[src/rtl/lcd_cmd_issuer_if.sv]
// Host-side push bus and LCD-controller command/handshake bundle for lcd_cmd_issuer.
// Master is the host/controller side, slave is the issuer.
interface lcd_cmd_issuer_if #(
  parameter int DEPTH = 8
);
  logic [3:0]              in_cmd;
  logic                    in_valid;
  logic                    in_ready;
  logic [3:0]              cmd;
  logic                    cmd_valid;
  logic                    busy;
  logic                    done;
  logic [$clog2(DEPTH):0]  fifo_level;
  logic [7:0]              issued_cnt;
  logic [3:0]              err_cnt;
  logic                    seq_done;

  modport master (
    output in_cmd, in_valid, busy, done,
    input  in_ready, cmd, cmd_valid, fifo_level, issued_cnt, err_cnt, seq_done
  );

  modport slave (
    input  in_cmd, in_valid, busy, done,
    output in_ready, cmd, cmd_valid, fifo_level, issued_cnt, err_cnt, seq_done
  );
endinterface

[src/rtl/lcd_cmd_issuer.sv]
// FIFO-buffered LCD command issuer: first issue strobe one cycle after the push, then >=3-cycle spacing.
// Host sees in_ready low when full or once write-out has been issued; the controller throttles via busy in RUN.
module lcd_cmd_fifo #(
  parameter int W     = 4,
  parameter int DEPTH = 8
) (
  input  logic                   clk,
  input  logic                   reset,
  input  logic                   push,
  input  logic [W-1:0]           push_dat,
  input  logic                   pop,
  output logic [W-1:0]           head_dat,
  output logic [$clog2(DEPTH):0] level,
  output logic                   full,
  output logic                   empty
);
  localparam int AW = $clog2(DEPTH);
  localparam int LW = AW + 1;

  logic [W-1:0]  mem_q [DEPTH];
  logic [W-1:0]  mem_d [DEPTH];
  logic [AW-1:0] wr_ptr_q, wr_ptr_d;
  logic [AW-1:0] rd_ptr_q, rd_ptr_d;
  logic [LW-1:0] level_q, level_d;

  always_comb begin
    mem_d    = mem_q;
    wr_ptr_d = wr_ptr_q;
    rd_ptr_d = rd_ptr_q;
    level_d  = level_q;
    if (push) begin
      mem_d[wr_ptr_q] = push_dat;
      wr_ptr_d        = wr_ptr_q + AW'(1);
    end
    if (pop) begin
      rd_ptr_d = rd_ptr_q + AW'(1);
    end
    case ({push, pop})
      2'b10:   level_d = level_q + LW'(1);
      2'b01:   level_d = level_q - LW'(1);
      default: level_d = level_q;
    endcase
  end

  // Storage needs no reset: pointers and level define what is valid.
  always_ff @(posedge clk) begin
    mem_q <= mem_d;
    if (reset) begin
      wr_ptr_q <= '0;
      rd_ptr_q <= '0;
      level_q  <= '0;
    end else begin
      wr_ptr_q <= wr_ptr_d;
      rd_ptr_q <= rd_ptr_d;
      level_q  <= level_d;
    end
  end

  assign head_dat = mem_q[rd_ptr_q];
  assign level    = level_q;
  assign full     = (level_q == LW'(DEPTH));
  assign empty    = (level_q == '0);
endmodule

module lcd_cmd_issuer #(
  parameter int DEPTH = 8
) (
  input  logic             clk,
  input  logic             reset,
  lcd_cmd_issuer_if.slave  bus
);
  typedef enum logic [2:0] {
    ST_RUN,
    ST_ISSUE,
    ST_GUARD,
    ST_WRITE_WAIT,
    ST_FINISHED
  } state_t;

  state_t                 state_q, state_d;
  logic [3:0]             cmd_q, cmd_d;
  logic                   cmd_valid_q, cmd_valid_d;
  logic [7:0]             issued_cnt_q, issued_cnt_d;
  logic [3:0]             err_cnt_q, err_cnt_d;
  logic                   seq_done_q, seq_done_d;

  logic                   push;
  logic                   pop;
  logic                   in_ready;
  logic [3:0]             head;
  logic                   head_legal;
  logic [$clog2(DEPTH):0] level;
  logic                   full;
  logic                   empty;

  lcd_cmd_fifo #(
    .W     (4),
    .DEPTH (DEPTH)
  ) u_fifo (
    .clk      (clk),
    .reset    (reset),
    .push     (push),
    .push_dat (bus.in_cmd),
    .pop      (pop),
    .head_dat (head),
    .level    (level),
    .full     (full),
    .empty    (empty)
  );

  // full comes from the registered level, so a pop cannot reopen in_ready in the same cycle.
  assign in_ready   = !reset && !full &&
                      (state_q == ST_RUN || state_q == ST_ISSUE || state_q == ST_GUARD);
  assign push       = bus.in_valid && in_ready;
  assign head_legal = (head < 4'd12);

  always_comb begin
    state_d      = state_q;
    cmd_d        = cmd_q;
    cmd_valid_d  = 1'b0;
    issued_cnt_d = issued_cnt_q;
    err_cnt_d    = err_cnt_q;
    seq_done_d   = seq_done_q;
    pop          = 1'b0;
    case (state_q)
      ST_RUN: begin
        if (!empty) begin
          if (!head_legal) begin
            pop = 1'b1;
            if (err_cnt_q != 4'hF) err_cnt_d = err_cnt_q + 4'd1;
          end else if (!bus.busy) begin
            pop         = 1'b1;
            cmd_d       = head;
            cmd_valid_d = 1'b1;
            if (issued_cnt_q != 8'hFF) issued_cnt_d = issued_cnt_q + 8'd1;
            state_d     = ST_ISSUE;
          end
        end
      end
      ST_ISSUE: begin
        state_d = (cmd_q == 4'd0) ? ST_WRITE_WAIT : ST_GUARD;
      end
      // Dead cycle so the controller has time to raise busy before we sample it again.
      ST_GUARD: begin
        state_d = ST_RUN;
      end
      ST_WRITE_WAIT: begin
        if (bus.done) begin
          seq_done_d = 1'b1;
          state_d    = ST_FINISHED;
        end
      end
      ST_FINISHED: begin
        state_d = ST_FINISHED;
      end
      default: begin
        state_d = ST_RUN;
      end
    endcase
  end

  always_ff @(posedge clk) begin
    if (reset) begin
      state_q      <= ST_RUN;
      cmd_q        <= 4'd0;
      cmd_valid_q  <= 1'b0;
      issued_cnt_q <= 8'd0;
      err_cnt_q    <= 4'd0;
      seq_done_q   <= 1'b0;
    end else begin
      state_q      <= state_d;
      cmd_q        <= cmd_d;
      cmd_valid_q  <= cmd_valid_d;
      issued_cnt_q <= issued_cnt_d;
      err_cnt_q    <= err_cnt_d;
      seq_done_q   <= seq_done_d;
    end
  end

  assign bus.in_ready   = in_ready;
  assign bus.cmd        = cmd_q;
  assign bus.cmd_valid  = cmd_valid_q;
  assign bus.fifo_level = level;
  assign bus.issued_cnt = issued_cnt_q;
  assign bus.err_cnt    = err_cnt_q;
  assign bus.seq_done   = seq_done_q;
endmodule
[src/flat_wrapper.sv]
// flat-port wrapper written by rule: the top's interface ports become plain ports
module lcd_cmd_issuer_flat 
#(
  parameter int DEPTH = 8
)
  (clk, reset, bus_in_cmd, bus_in_valid, bus_busy, bus_done, bus_in_ready, bus_cmd, bus_cmd_valid, bus_fifo_level, bus_issued_cnt, bus_err_cnt, bus_seq_done);
  lcd_cmd_issuer_if #(.DEPTH(DEPTH)) bus_i ();
  input  logic clk;
  input  logic reset;
  input wire logic [$bits(bus_i.in_cmd)-1:0] bus_in_cmd;
  input wire logic [$bits(bus_i.in_valid)-1:0] bus_in_valid;
  input wire logic [$bits(bus_i.busy)-1:0] bus_busy;
  input wire logic [$bits(bus_i.done)-1:0] bus_done;
  output wire logic [$bits(bus_i.in_ready)-1:0] bus_in_ready;
  output wire logic [$bits(bus_i.cmd)-1:0] bus_cmd;
  output wire logic [$bits(bus_i.cmd_valid)-1:0] bus_cmd_valid;
  output wire logic [$bits(bus_i.fifo_level)-1:0] bus_fifo_level;
  output wire logic [$bits(bus_i.issued_cnt)-1:0] bus_issued_cnt;
  output wire logic [$bits(bus_i.err_cnt)-1:0] bus_err_cnt;
  output wire logic [$bits(bus_i.seq_done)-1:0] bus_seq_done;
  assign bus_i.in_cmd = bus_in_cmd;
  assign bus_i.in_valid = bus_in_valid;
  assign bus_i.busy = bus_busy;
  assign bus_i.done = bus_done;
  assign bus_in_ready = bus_i.in_ready;
  assign bus_cmd = bus_i.cmd;
  assign bus_cmd_valid = bus_i.cmd_valid;
  assign bus_fifo_level = bus_i.fifo_level;
  assign bus_issued_cnt = bus_i.issued_cnt;
  assign bus_err_cnt = bus_i.err_cnt;
  assign bus_seq_done = bus_i.seq_done;
  lcd_cmd_issuer #(.DEPTH(DEPTH)) u_core (.clk(clk), .reset(reset), .bus(bus_i));
endmodule
[config.mk]
export PLATFORM = asap7
export DESIGN_NAME = lcd_cmd_issuer_flat
export DESIGN_NICKNAME = d
export VERILOG_FILES = /design/src/rtl/lcd_cmd_issuer_if.sv /design/src/rtl/lcd_cmd_issuer.sv /design/src/flat_wrapper.sv
export SDC_FILE = /design/constraint.sdc
export NUM_CORES = 1
export LEC_CHECK = 0
export ABC_AREA = 1
export BUFFER_PORTS_ARGS = -buffer_cell BUFx2_ASAP7_75t_R
export CORE_MARGIN = 2
export CORE_UTILIZATION = 40
export CORNER = BC
export DETAILED_ROUTE_END_ITERATION = 8
export PLACE_DENSITY = 0.7
export SLEW_MARGIN = 5
export SYNTH_ARGS = -nofsm -noshare
export SYNTH_HDL_FRONTEND = slang
export SYNTH_SLANG_ARGS = --single-unit
[constraint.sdc]
# times in ps, capacitances in fF
create_clock -name clk -period 340 [get_ports clk]
set_clock_uncertainty 5 [all_clocks]
set_input_delay 34 -clock clk [delete_from_list [all_inputs] [get_ports clk]]
set_output_delay 34 -clock clk [all_outputs]
set_load 5 [all_outputs]
==> reports/results.ini, run 1 <==
[global_route]
global_route_overflow = 0
first_global_vias = 3082
first_pass_grt_wire_length_mm = 1.46
grtUsageTotal_pct = 4.89
maximum_number_of_pins_on_one_net_before_global_route_repair = 27

[sta]
number_of_endpoints_with_negative_hold_slack_in_the_final_report = 0
maxSlewViolCount = 0
finalHoldWorstSlack_ps = 9.13
period_minus_slack_ps = 278
grt_setup_unrepaired = no
fin_tns_setup_ps = 0
finalSetupViolations = 0
maxSlewHeadroom_pct = 74.5
fmaxAchievable_ghz = 3.60
tightest_slew_ps = 81.7
fin_crit_sh_pct = 81.7

[yosys]
synth_instances = 407
synthDistinctLibCells = 29
yosysTopAreaCell = DFFHQNx1_ASAP7_75t_R
synthMostInstantiatedCell = DFFHQNx1_ASAP7_75t_R
ys_ff_latch = 63
yosys_warnings = 1
ys_dominant_reg_cell = DFFHQNx1_ASAP7_75t_R
syn_nets = 417
ys_top_cells_by_count = DFFHQNx1_ASAP7_75t_R (63), INVx1_ASAP7_75t_R (60), NOR2x1_ASAP7_75t_R (54), OAI21x1_ASAP7_75t_R (38), NAND2x1_ASAP7_75t_R (37)
yosysSeqAreaShare_pct = 37.0
ys_async_sr_fraction_pct = 0
synth.avg_cell_area_sq_um = 0.122
synthesis.area_sq_um = 49.7
synth.area.top_cells = DFFHQNx1_ASAP7_75t_R (37%), NOR2x1_ASAP7_75t_R (9.5%), OAI21x1_ASAP7_75t_R (8.9%)
netlist.area_leader.share_pct = 37.0

[place]
placed_area_sq_um = 52.4
port_buffers = 31
dpl.hpwl_um = 700
routabilityCongestion = 0.576

[clock_network]
worst_skew_pair.late_latency_ps = 46
tritoncts_clock_tree = built
cts_htree_levels = 3
post_cts_hold_buffer_count = 0
clk_transition_reported_paths_ps = 16
cts.repair_timing.setup_buffer_count = 0
cts_inserted_buffers = 9
cts_max_path_buffers = 2
cts_root_buffer = BUFx4_ASAP7_75t_R
postCtsResizedCells = 0
clkSinkCount = 63

[route]
drt_drc_violations_left = 0
ant_nets = 0
route.vias.total = 3141
routed_wire_length_per_instance_um = 1.68
totalWireLength_um = 863
via_per_inst = 6.12
number_of_detailed_routing_iterations_run_before_antenna_repair = 4
drt_iter0_drc = 65

[critical_path]
r2r_end = u_core.u_fifo.level[2]$_SDFFE_PP0P_
worst_setup_path_end_kind = flip-flop
setup.worst_path.start_class = flip-flop
r2r_cells = 15
startpoint = u_core.u_fifo.rd_ptr_q[0]$_SDFFE_PP0P_
worst-endpoint-arrival_ps = 312
worst_r2r_startpoint = u_core.u_fifo.rd_ptr_q[0]$_SDFFE_PP0P_
worstPathRequired_ps = 374
reg2reg_setup_slack_ps = 62
critical_path_class = flip-flop to flip-flop
critical_path.max_fanout = 26

[power]
cellLeakagePower_nw = 33.1
vdd.ir_drop.worst_uv = 10300
power-per-cell-area_mw_per_mm2 = 23700

[final_layout]
layout-drive-gt1-share_pct = 22.9
antenna-diode-count = 0
final_design_area_no_fill_sq_um = 53.8
syn2layout_area_growth_pct = 8.24
number_of_nets_at_the_end_of_the_flow = 440

[die]
die_y_um = 15.1
die_area_sq_um = 229
rows = 40
io-pin-count = 32
effective_utilization_at_floorplan_pct = 41.6
die_w_um = 15.1
core-area_sq_um = 120

[run_status]
status = finished, final reports clean

[worst_hold_path]
hold_path_end = u_core.u_fifo.mem_q[17]$_DFFE_PP_
min_path_type = primary input to flip-flop
worst_hold_startpoint = bus_in_cmd[1]
number_of_cells_on_the_worst_hold_path = 2

[run]
timing.max_cap.violations = 0

==> metal layers <==
layer / wire [um] / global-route usage [%]
M6: 0 / 0
M4: 45 / 1.13
M7: 0 / 0
M2: 339 / 10.4
M5: 35 / 1.99
M3: 443 / 10.2
==> cells by family after synthesis <==
logic type | Yosys count | synth area share (%)
flip-flops | 63 | 37.0
buffers and inverters | 87 | 10.6
AO/OA/AOI/OAI | 116 | 25.5
XOR/XNOR | 2 | 0.674
adder cells (fa/ha/maj) | 1 | 0.411
AND/OR/NAND/NOR | 138 | 25.9
==> metrics by stage <==
step	setup WS, ps	total power, mW	cells	util, %
after floorplan	74.1	1.06	407	-
after global placement	62.2	1.09	499	43.8
after detailed placement	58.7	1.10	499	43.8
after CTS	63.8	1.28	513	45.0
after global routing	46.0	1.32	513	45.0
final	62.1	1.27	513	45.0
==> worst max-delay path: stages (launching register included) <==
cell                  delay [ps]
DFFHQNx1_ASAP7_75t_R          39
BUFx6f_ASAP7_75t_R            25
INVx5_ASAP7_75t_R             21
NOR2x1_ASAP7_75t_R            12
OAI21x1_ASAP7_75t_R           12
AOI21x1_ASAP7_75t_R           10
NOR2x1_ASAP7_75t_R            10
NOR2x1_ASAP7_75t_R            14
NAND2x1_ASAP7_75t_R           21
AOI21x1_ASAP7_75t_R           15
FAx1_ASAP7_75t_R              26
INVx1_ASAP7_75t_R             13
OAI21x1_ASAP7_75t_R            8
NAND2x1_ASAP7_75t_R           10
AND2x2_ASAP7_75t_R            17
NOR2x1_ASAP7_75t_R             7
==> flip-flops by register name, indices dropped and copies added (netlist names) <==
name	flops
u_core.bus.issued_cnt	8
u_core.u_fifo.rd_ptr_q	3
u_core.bus.err_cnt	4
u_core.u_fifo.level	4
u_core.state_q	3
u_core.bus.seq_done	1
u_core.bus.cmd	4
u_core.bus.cmd_valid	1
u_core.u_fifo.wr_ptr_q	3
u_core.u_fifo.mem_q	32
==> cell usage in the layout, fill, tap and decap left out, drive strengths merged <==
cell type  synthesis  routed
OA211              2       2
NOR3               1       1
AOI21             24      24
AND3              24      24
NAND2             42      42
FA                 1       1
AND5               1       1
DFFHQN            63      63
AO221              4       4
OA21              21      21
XOR2               2       2
INV               64      64
AO21              25      25
OA22               2       2
NOR2              58      58
OAI21             38      38
OR3                1       1
AND2              11      11
BUF               23      49
==> worst max-delay path by stage <==
stage          slack (ps)                                  end
2_1_floorplan          74  u_core.u_fifo.level[2]$_SDFFE_PP0P_
3_5_place_dp           59  u_core.u_fifo.level[2]$_SDFFE_PP0P_
3_3_place_gp           62  u_core.u_fifo.level[2]$_SDFFE_PP0P_
5_1_grt                46  u_core.u_fifo.level[2]$_SDFFE_PP0P_
4_1_cts                64  u_core.u_fifo.level[2]$_SDFFE_PP0P_
6_report               62  u_core.u_fifo.level[2]$_SDFFE_PP0P_
==> cell type report <==
class	instances	area, sq um
inverter	64	2.90
fill	619	65.7
sequential	63	18.4
timing repair buffer	35	2.67
tap	80	2.33
multi-input combinational	257	26.1
clock buffer	14	1.46
==> power by group <==
| group | switching, mW | internal (mW) |
|---|---|---|
| clock network | 0.0949 | 0.0949 |
| registers | 0.0604 | 0.399 |
| logic | 0.379 | 0.246 |
| total | 0.534 | 0.740 |
(Power assumes the default switching activity.)
==> inputs of run 2 (changes only) <==
--- a/config.mk
+++ b/config.mk
@@ -11,7 +11,7 @@
 export CORE_UTILIZATION = 40
 export CORNER = BC
 export DETAILED_ROUTE_END_ITERATION = 8
-export PLACE_DENSITY = 0.7
+export PLACE_DENSITY = 0.72
 export SLEW_MARGIN = 5
 export SYNTH_ARGS = -nofsm -noshare
 export SYNTH_HDL_FRONTEND = slang
==> constraint.sdc (replaced) <==
# times in ps, capacitances in fF
create_clock -name clk -period 250 [get_ports clk]
set_clock_uncertainty 5 [all_clocks]
set_input_delay 25 -clock clk [delete_from_list [all_inputs] [get_ports clk]]
set_output_delay 25 -clock clk [all_outputs]
set_load 5 [all_outputs]
==> run 2 against run 1 <==
- flip-flop and latch count unchanged
- critical path depth unchanged
- sequential share of layout area down 1.3 points
- register-to-register slack worse by 57 ps
- fmax up 13%
- critical path type unchanged
- critical endpoint unchanged
==> reports/results.ini, run 2 (synthesis results as in run 1) <==
[final_layout]
number_of_nets_at_the_end_of_the_flow = 463
final_common_cell = DFFHQNx1_ASAP7_75t_R
ff_latch_area_sq_um = 18.4
layout-drive-gt1-share_pct = 26.6
register_containing_the_most_flip_flops_in_the_final_layout = u_core.u_fifo.mem_q
syn2layout_area_growth_pct = 12.6
largest_reg_flops = 32
footprint_of_the_multi_input_gates_sq_um = 26.1
fillcell_total = 605
finalNonFillerCells = 535
antenna-diode-count = 0
most-common-layout-cells = DFFHQNx1_ASAP7_75t_R (63), INVx1_ASAP7_75t_R (60), NOR2x1_ASAP7_75t_R (54)

[critical_path]
critical_path_class = flip-flop to flip-flop
worst_r2r_startpoint = u_core.u_fifo.rd_ptr_q[0]$_SDFFE_PP0P_
setup.worst_path.start_class = flip-flop
startpoint = u_core.u_fifo.rd_ptr_q[0]$_SDFFE_PP0P_
critical_path.max_fanout = 9
worst-endpoint-arrival_ps = 279
worst_setup_path_end_kind = flip-flop
reg2reg_setup_slack_ps = 5
worstPathRequired_ps = 284

[clock_network]
worst_skew_pair.late_latency_ps = 46
cts_htree_levels = 3
cts_inserted_buffers = 9
clkSinkCount = 63
cts_max_path_buffers = 2
cts_root_buffer = BUFx4_ASAP7_75t_R
clk_transition_reported_paths_ps = 16
tritoncts_clock_tree = built

[sta]
fin_tns_setup_ps = 0
finalSetupViolations = 0
maxSlewViolCount = 0
maxSlewHeadroom_pct = 78.7
grt_setup_unrepaired = yes
fmaxAchievable_ghz = 4.08
fin_crit_sh_pct = 98.0
finalHoldWorstSlack_ps = 3.16
period_minus_slack_ps = 245
number_of_endpoints_with_negative_hold_slack_in_the_final_report = 0
tightest_slew_ps = 68.0

[place]
dpl.hpwl_um = 691
placed_cells = 512
port_buffers = 31
routabilityCongestion = 0.574

[die]
io-pin-count = 32
die_w_um = 15.1
die_y_um = 15.1
effective_utilization_at_floorplan_pct = 41.6
die_area_sq_um = 229
core-area_sq_um = 120
rows = 40

[route]
totalWireLength_um = 877
ant_nets = 0
drt_iter0_drc = 78
route.vias.total = 3280
drt_drc_violations_left = 0
routed_wire_length_per_instance_um = 1.64
via_per_inst = 6.13
number_of_detailed_routing_iterations_run_before_antenna_repair = 4

[global_route]
maximum_number_of_pins_on_one_net_before_global_route_repair = 21
first_global_vias = 3168
first_pass_grt_wire_length_mm = 1.45
grtUsageTotal_pct = 4.86
global_route_overflow = 0

[run_status]
status = finished, final reports clean

[worst_hold_path]
worst_hold_startpoint = bus_done
min_path_type = primary input to flip-flop

[power]
vdd.ir_drop.worst_uv = 13900
power-per-cell-area_mw_per_mm2 = 33000
post-layout-total-power_mw = 1.85
cellLeakagePower_nw = 35.5

[run]
timing.max_cap.violations = 0

==> run 2: cell types whose count changed in the layout (fill, tap and decap cells not counted), sizes merged <==
| cell | change |
|---|---|
| BUF | +22 |
==> run 2: through the flow <==
| step | utilization [%] | setup WS, ps | instance area, sq um |
|---|---|---|---|
| floorplan | - | -12.8 | 49.8 |
| global placement | 44.8 | 2.68 | 53.6 |
| detailed placement | 44.8 | -0.781 | 53.6 |
| CTS | 46.4 | 3.97 | 55.4 |
| global route | 46.8 | -7.49 | 56.0 |
| finish | 46.8 | 4.91 | 56.0 |
==> run 2: cell type report <==
type                            count  share of cell area (%)
Clock buffer                       13                    2.81
Inverter                           64                    5.21
Multi-Input combinational cell    257                    46.6
Sequential cell                    63                    32.8
Tap cell                           80                    4.17
Timing Repair Buffer               58                    8.39
==> run 2: worst paths after layout <==
check	end	cells after the start
min	u_core.bus.seq_done$_SDFFE_PP0P_	3
max reg2reg	u_core.u_fifo.level[2]$_SDFFE_PP0P_	15
max	u_core.u_fifo.level[2]$_SDFFE_PP0P_	15
min reg2reg	u_core.u_fifo.mem_q[13]$_DFFE_PP_	1
==> run 2: timing repair <==
item,CTS,global route
hold buffers,4,0
hold endpoints to repair,29,0
setup buffers,0,5
resized for setup,0,1
setup endpoints to repair,0,5
==> run 2: worst max-delay path, stage by stage, from the launching register on <==
cell	delay [ps]
DFFHQNx1_ASAP7_75t_R	41
BUFx6f_ASAP7_75t_R	20
INVx6_ASAP7_75t_R	11
NOR2x1_ASAP7_75t_R	9
OAI21x1_ASAP7_75t_R	12
AOI21x1_ASAP7_75t_R	10
NOR2x1_ASAP7_75t_R	9
NOR2x1_ASAP7_75t_R	12
NAND2x1_ASAP7_75t_R	13
AOI21x1_ASAP7_75t_R	13
FAx1_ASAP7_75t_R	26
INVx1_ASAP7_75t_R	13
OAI21x1_ASAP7_75t_R	8
NAND2x1_ASAP7_75t_R	10
AND2x2_ASAP7_75t_R	17
NOR2x1_ASAP7_75t_R	7
==> run 2: per-layer routing <==
| layer | vias up | global-route usage [%] | wire length, um |
|---|---|---|---|
| M7 | - | 0 | 0 |
| M6 | 0 | 0 | 0 |
| M5 | 0 | 2.03 | 35 |
| M4 | 36 | 1.26 | 47 |
| M3 | 127 | 10.3 | 461 |
| M2 | 1737 | 9.94 | 333 |
| M1 | 1380 | - | - |
==> run 2: report_power, final <==
part	switching, mW	internal [mW]
logic	0.535	0.403
clock network	0.130	0.154
registers	0.0803	0.543
==> inputs of run 3 (changes only) <==
--- a/config.mk
+++ b/config.mk
@@ -8,10 +8,10 @@
 export ABC_AREA = 1
 export BUFFER_PORTS_ARGS = -buffer_cell BUFx2_ASAP7_75t_R
 export CORE_MARGIN = 2
-export CORE_UTILIZATION = 40
+export CORE_UTILIZATION = 29
 export CORNER = BC
 export DETAILED_ROUTE_END_ITERATION = 8
-export PLACE_DENSITY = 0.72
+export PLACE_DENSITY = 0.59
 export SLEW_MARGIN = 5
 export SYNTH_ARGS = -nofsm -noshare
 export SYNTH_HDL_FRONTEND = slang
==> run 3 against run 2 <==
- clock power down 4%
- total power is essentially flat
- clock-buffer cell count up 2
- utilization down 13 points
- worst setup slack worse by 3.8 ps
- first-iteration DRC count rose by 3.8%
- largest cell class unchanged
==> reports/results.ini, run 3 (synthesis results as in run 1) <==
[run_status]
status = finished, final reports clean

[power]
power-per-cell-area_mw_per_mm2 = 32700
power.share.clock_pct = 14.8
comb_power_share_pct = 51.6
net-switching-power_mw = 0.754
cellLeakagePower_nw = 35.6
vdd.ir_drop.worst_uv = 6340
internal_power_mw = 1.09
sequential_group_share_of_total_power_pct = 33.7
post-layout-total-power_mw = 1.85
sw_frac_of_total_pct = 40.8

[critical_path]
worst_setup_path_end_kind = flip-flop
worst-endpoint-arrival_ps = 281
setup.worst_path.start_class = flip-flop
worstPathRequired_ps = 283
worst_r2r_startpoint = u_core.u_fifo.rd_ptr_q[0]$_SDFFE_PP0P_
critPathTopFamily = simple AND/OR/NAND/NOR gates
crit_slowest_cell = DFFHQNx1_ASAP7_75t_R
path_cells = BUFx6f -> BUFx6f -> NOR2x2 -> OAI21x1 -> AOI21x1 -> NOR2x1 -> NOR2x1 -> NAND2x1 -> AOI21x1 -> FAx1 -> BUFx3 -> OAI21x1 -> NAND2x1 -> OAI21x1 -> NOR2x1
startpoint = u_core.u_fifo.rd_ptr_q[0]$_SDFFE_PP0P_
critical_path.max_fanout = 7
critical_path_class = flip-flop to flip-flop
critical-path-max-stage-delay_ps = 42
critical_path.n_buffers_inverters = 3

[sta]
grt_setup_unrepaired = yes
post-route-worst-setup-slack_ps = 1.08
maxSlewViolCount = 0
finalSetupViolations = 0
finalHoldWorstSlack_ps = 3.47
fin_crit_sh_pct = 99.6
fmaxAchievable_ghz = 4.02
tightest_slew_ps = 66.0
maxSlewHeadroom_pct = 79.4
number_of_endpoints_with_negative_hold_slack_in_the_final_report = 0
period_minus_slack_ps = 249

[run]
timing.max_cap.violations = 0

[clock_network]
clkSinkCount = 63
cts_max_path_buffers = 2
clk_transition_reported_paths_ps = 15
worst_skew_pair.late_latency_ps = 46
cts_htree_levels = 3
cts_root_buffer = BUFx4_ASAP7_75t_R
tritoncts_clock_tree = built
cts_inserted_buffers = 9

[place]
dpl.hpwl_um = 751
port_buffers = 31
routabilityCongestion = 0.563
place_ws_ps = -2.56

[global_route]
global_route_overflow = 0
first_pass_grt_wire_length_mm = 1.50
grtUsageTotal_pct = 4.10
maximum_number_of_pins_on_one_net_before_global_route_repair = 21
first_global_vias = 3133

[route]
ant_nets = 0
route.vias.total = 3260
drt_drc_violations_left = 0
number_of_detailed_routing_iterations_run_before_antenna_repair = 2
via_per_inst = 5.91
routed_wire_length_per_instance_um = 1.70
totalWireLength_um = 941
drt_iter0_drc = 81

[die]
core-area_sq_um = 165
rows = 47
die_y_um = 17.1
die_area_sq_um = 292
effective_utilization_at_floorplan_pct = 30.1
io-pin-count = 32
die_w_um = 17.1

[final_layout]
syn2layout_area_growth_pct = 13.7
layout-drive-gt1-share_pct = 27.1
largest_reg_flops = 32
antenna-diode-count = 0
register_containing_the_most_flip_flops_in_the_final_layout = u_core.u_fifo.mem_q
most-common-layout-cells = DFFHQNx1_ASAP7_75t_R (63), INVx1_ASAP7_75t_R (60), NOR2x1_ASAP7_75t_R (54)
number_of_nets_at_the_end_of_the_flow = 464
final_common_cell = DFFHQNx1_ASAP7_75t_R

[worst_hold_path]
min_path_type = primary input to flip-flop
worst_hold_startpoint = bus_done

-- run 3: cell count changes in the layout (fill, tap and decap cells not counted), sizes merged --
cell,previous run,this run
INV,64,65
BUF,71,73
-- run 3: worst reg2reg max path: stages, from the launching register on --
cell and delay, ps:
DFFHQNx1_ASAP7_75t_R 42, BUFx6f_ASAP7_75t_R 20, BUFx6f_ASAP7_75t_R 16, NOR2x2_ASAP7_75t_R 8, OAI21x1_ASAP7_75t_R 11, AOI21x1_ASAP7_75t_R 9
NOR2x1_ASAP7_75t_R 10, NOR2x1_ASAP7_75t_R 11, NAND2x1_ASAP7_75t_R 15, AOI21x1_ASAP7_75t_R 13, FAx1_ASAP7_75t_R 22, BUFx3_ASAP7_75t_R 18
OAI21x1_ASAP7_75t_R 8, NAND2x1_ASAP7_75t_R 13, OAI21x1_ASAP7_75t_R 9, NOR2x1_ASAP7_75t_R 9
-- run 3: final timing paths --
| check | slack (ps) | to | cells after the start |
|---|---|---|---|
| worst min register to register | 30 | u_core.u_fifo.mem_q[4]$_DFFE_PP_ | 1 |
| worst max-delay path | 1 | u_core.u_fifo.level[2]$_SDFFE_PP0P_ | 15 |
| worst min-delay path | 3 | u_core.state_q[2]$_SDFFE_PP0P_ | 3 |
| worst max register to register | 1 | u_core.u_fifo.level[2]$_SDFFE_PP0P_ | 15 |
-- run 3: power by group through the flow --
stage	Clock [mW]	Combinational, mW	Sequential, mW
final	0.273	0.953	0.622
after global placement	0	0.912	0.637
after CTS	0.276	0.921	0.622
after floorplan	0	0.816	0.628
after global routing	0.287	0.999	0.628
after detailed placement	0	0.917	0.637
-- run 3: area by class of cell --
type	count	area, sq um
timing repair buffer	58	4.78
clock buffer	15	1.56
fill	795	109
inverter	64	2.92
multi-input combinational	257	26.1
sequential	63	18.4
tap	94	2.74
timing repair inverter	1	0.0875
-- run 3: timing repair --
item                                   4_1_cts  5_1_grt
hold buffers                                 4        0
resized for setup                            0        0
endpoints found under the hold margin       25        0
setup buffers                                0        5
setup endpoints to repair                    0        3
-- run 3: routing by layer --
layer / routed length (um) / track usage (%) / part of all wire, %
M6: 0 / 0 / 0
M4: 39 / 1.06 / 4.1
M7: 0 / 0 / 0
M2: 364 / 8.23 / 39
M5: 37 / 1.73 / 3.9
M3: 498 / 8.78 / 53
-- run 3: metrics by stage --
step | util, % | area, sq um | std cells | setup TNS (ps)
finish | 34.2 | 56.5 | 552 | 0
global route | 34.2 | 56.5 | 552 | -8.29
CTS | 33.8 | 55.8 | 545 | 0
detailed placement | 32.7 | 54.0 | 526 | -2.56
global placement | 32.7 | 54.0 | 526 | 0
floorplan | - | 49.8 | 407 | -12.8
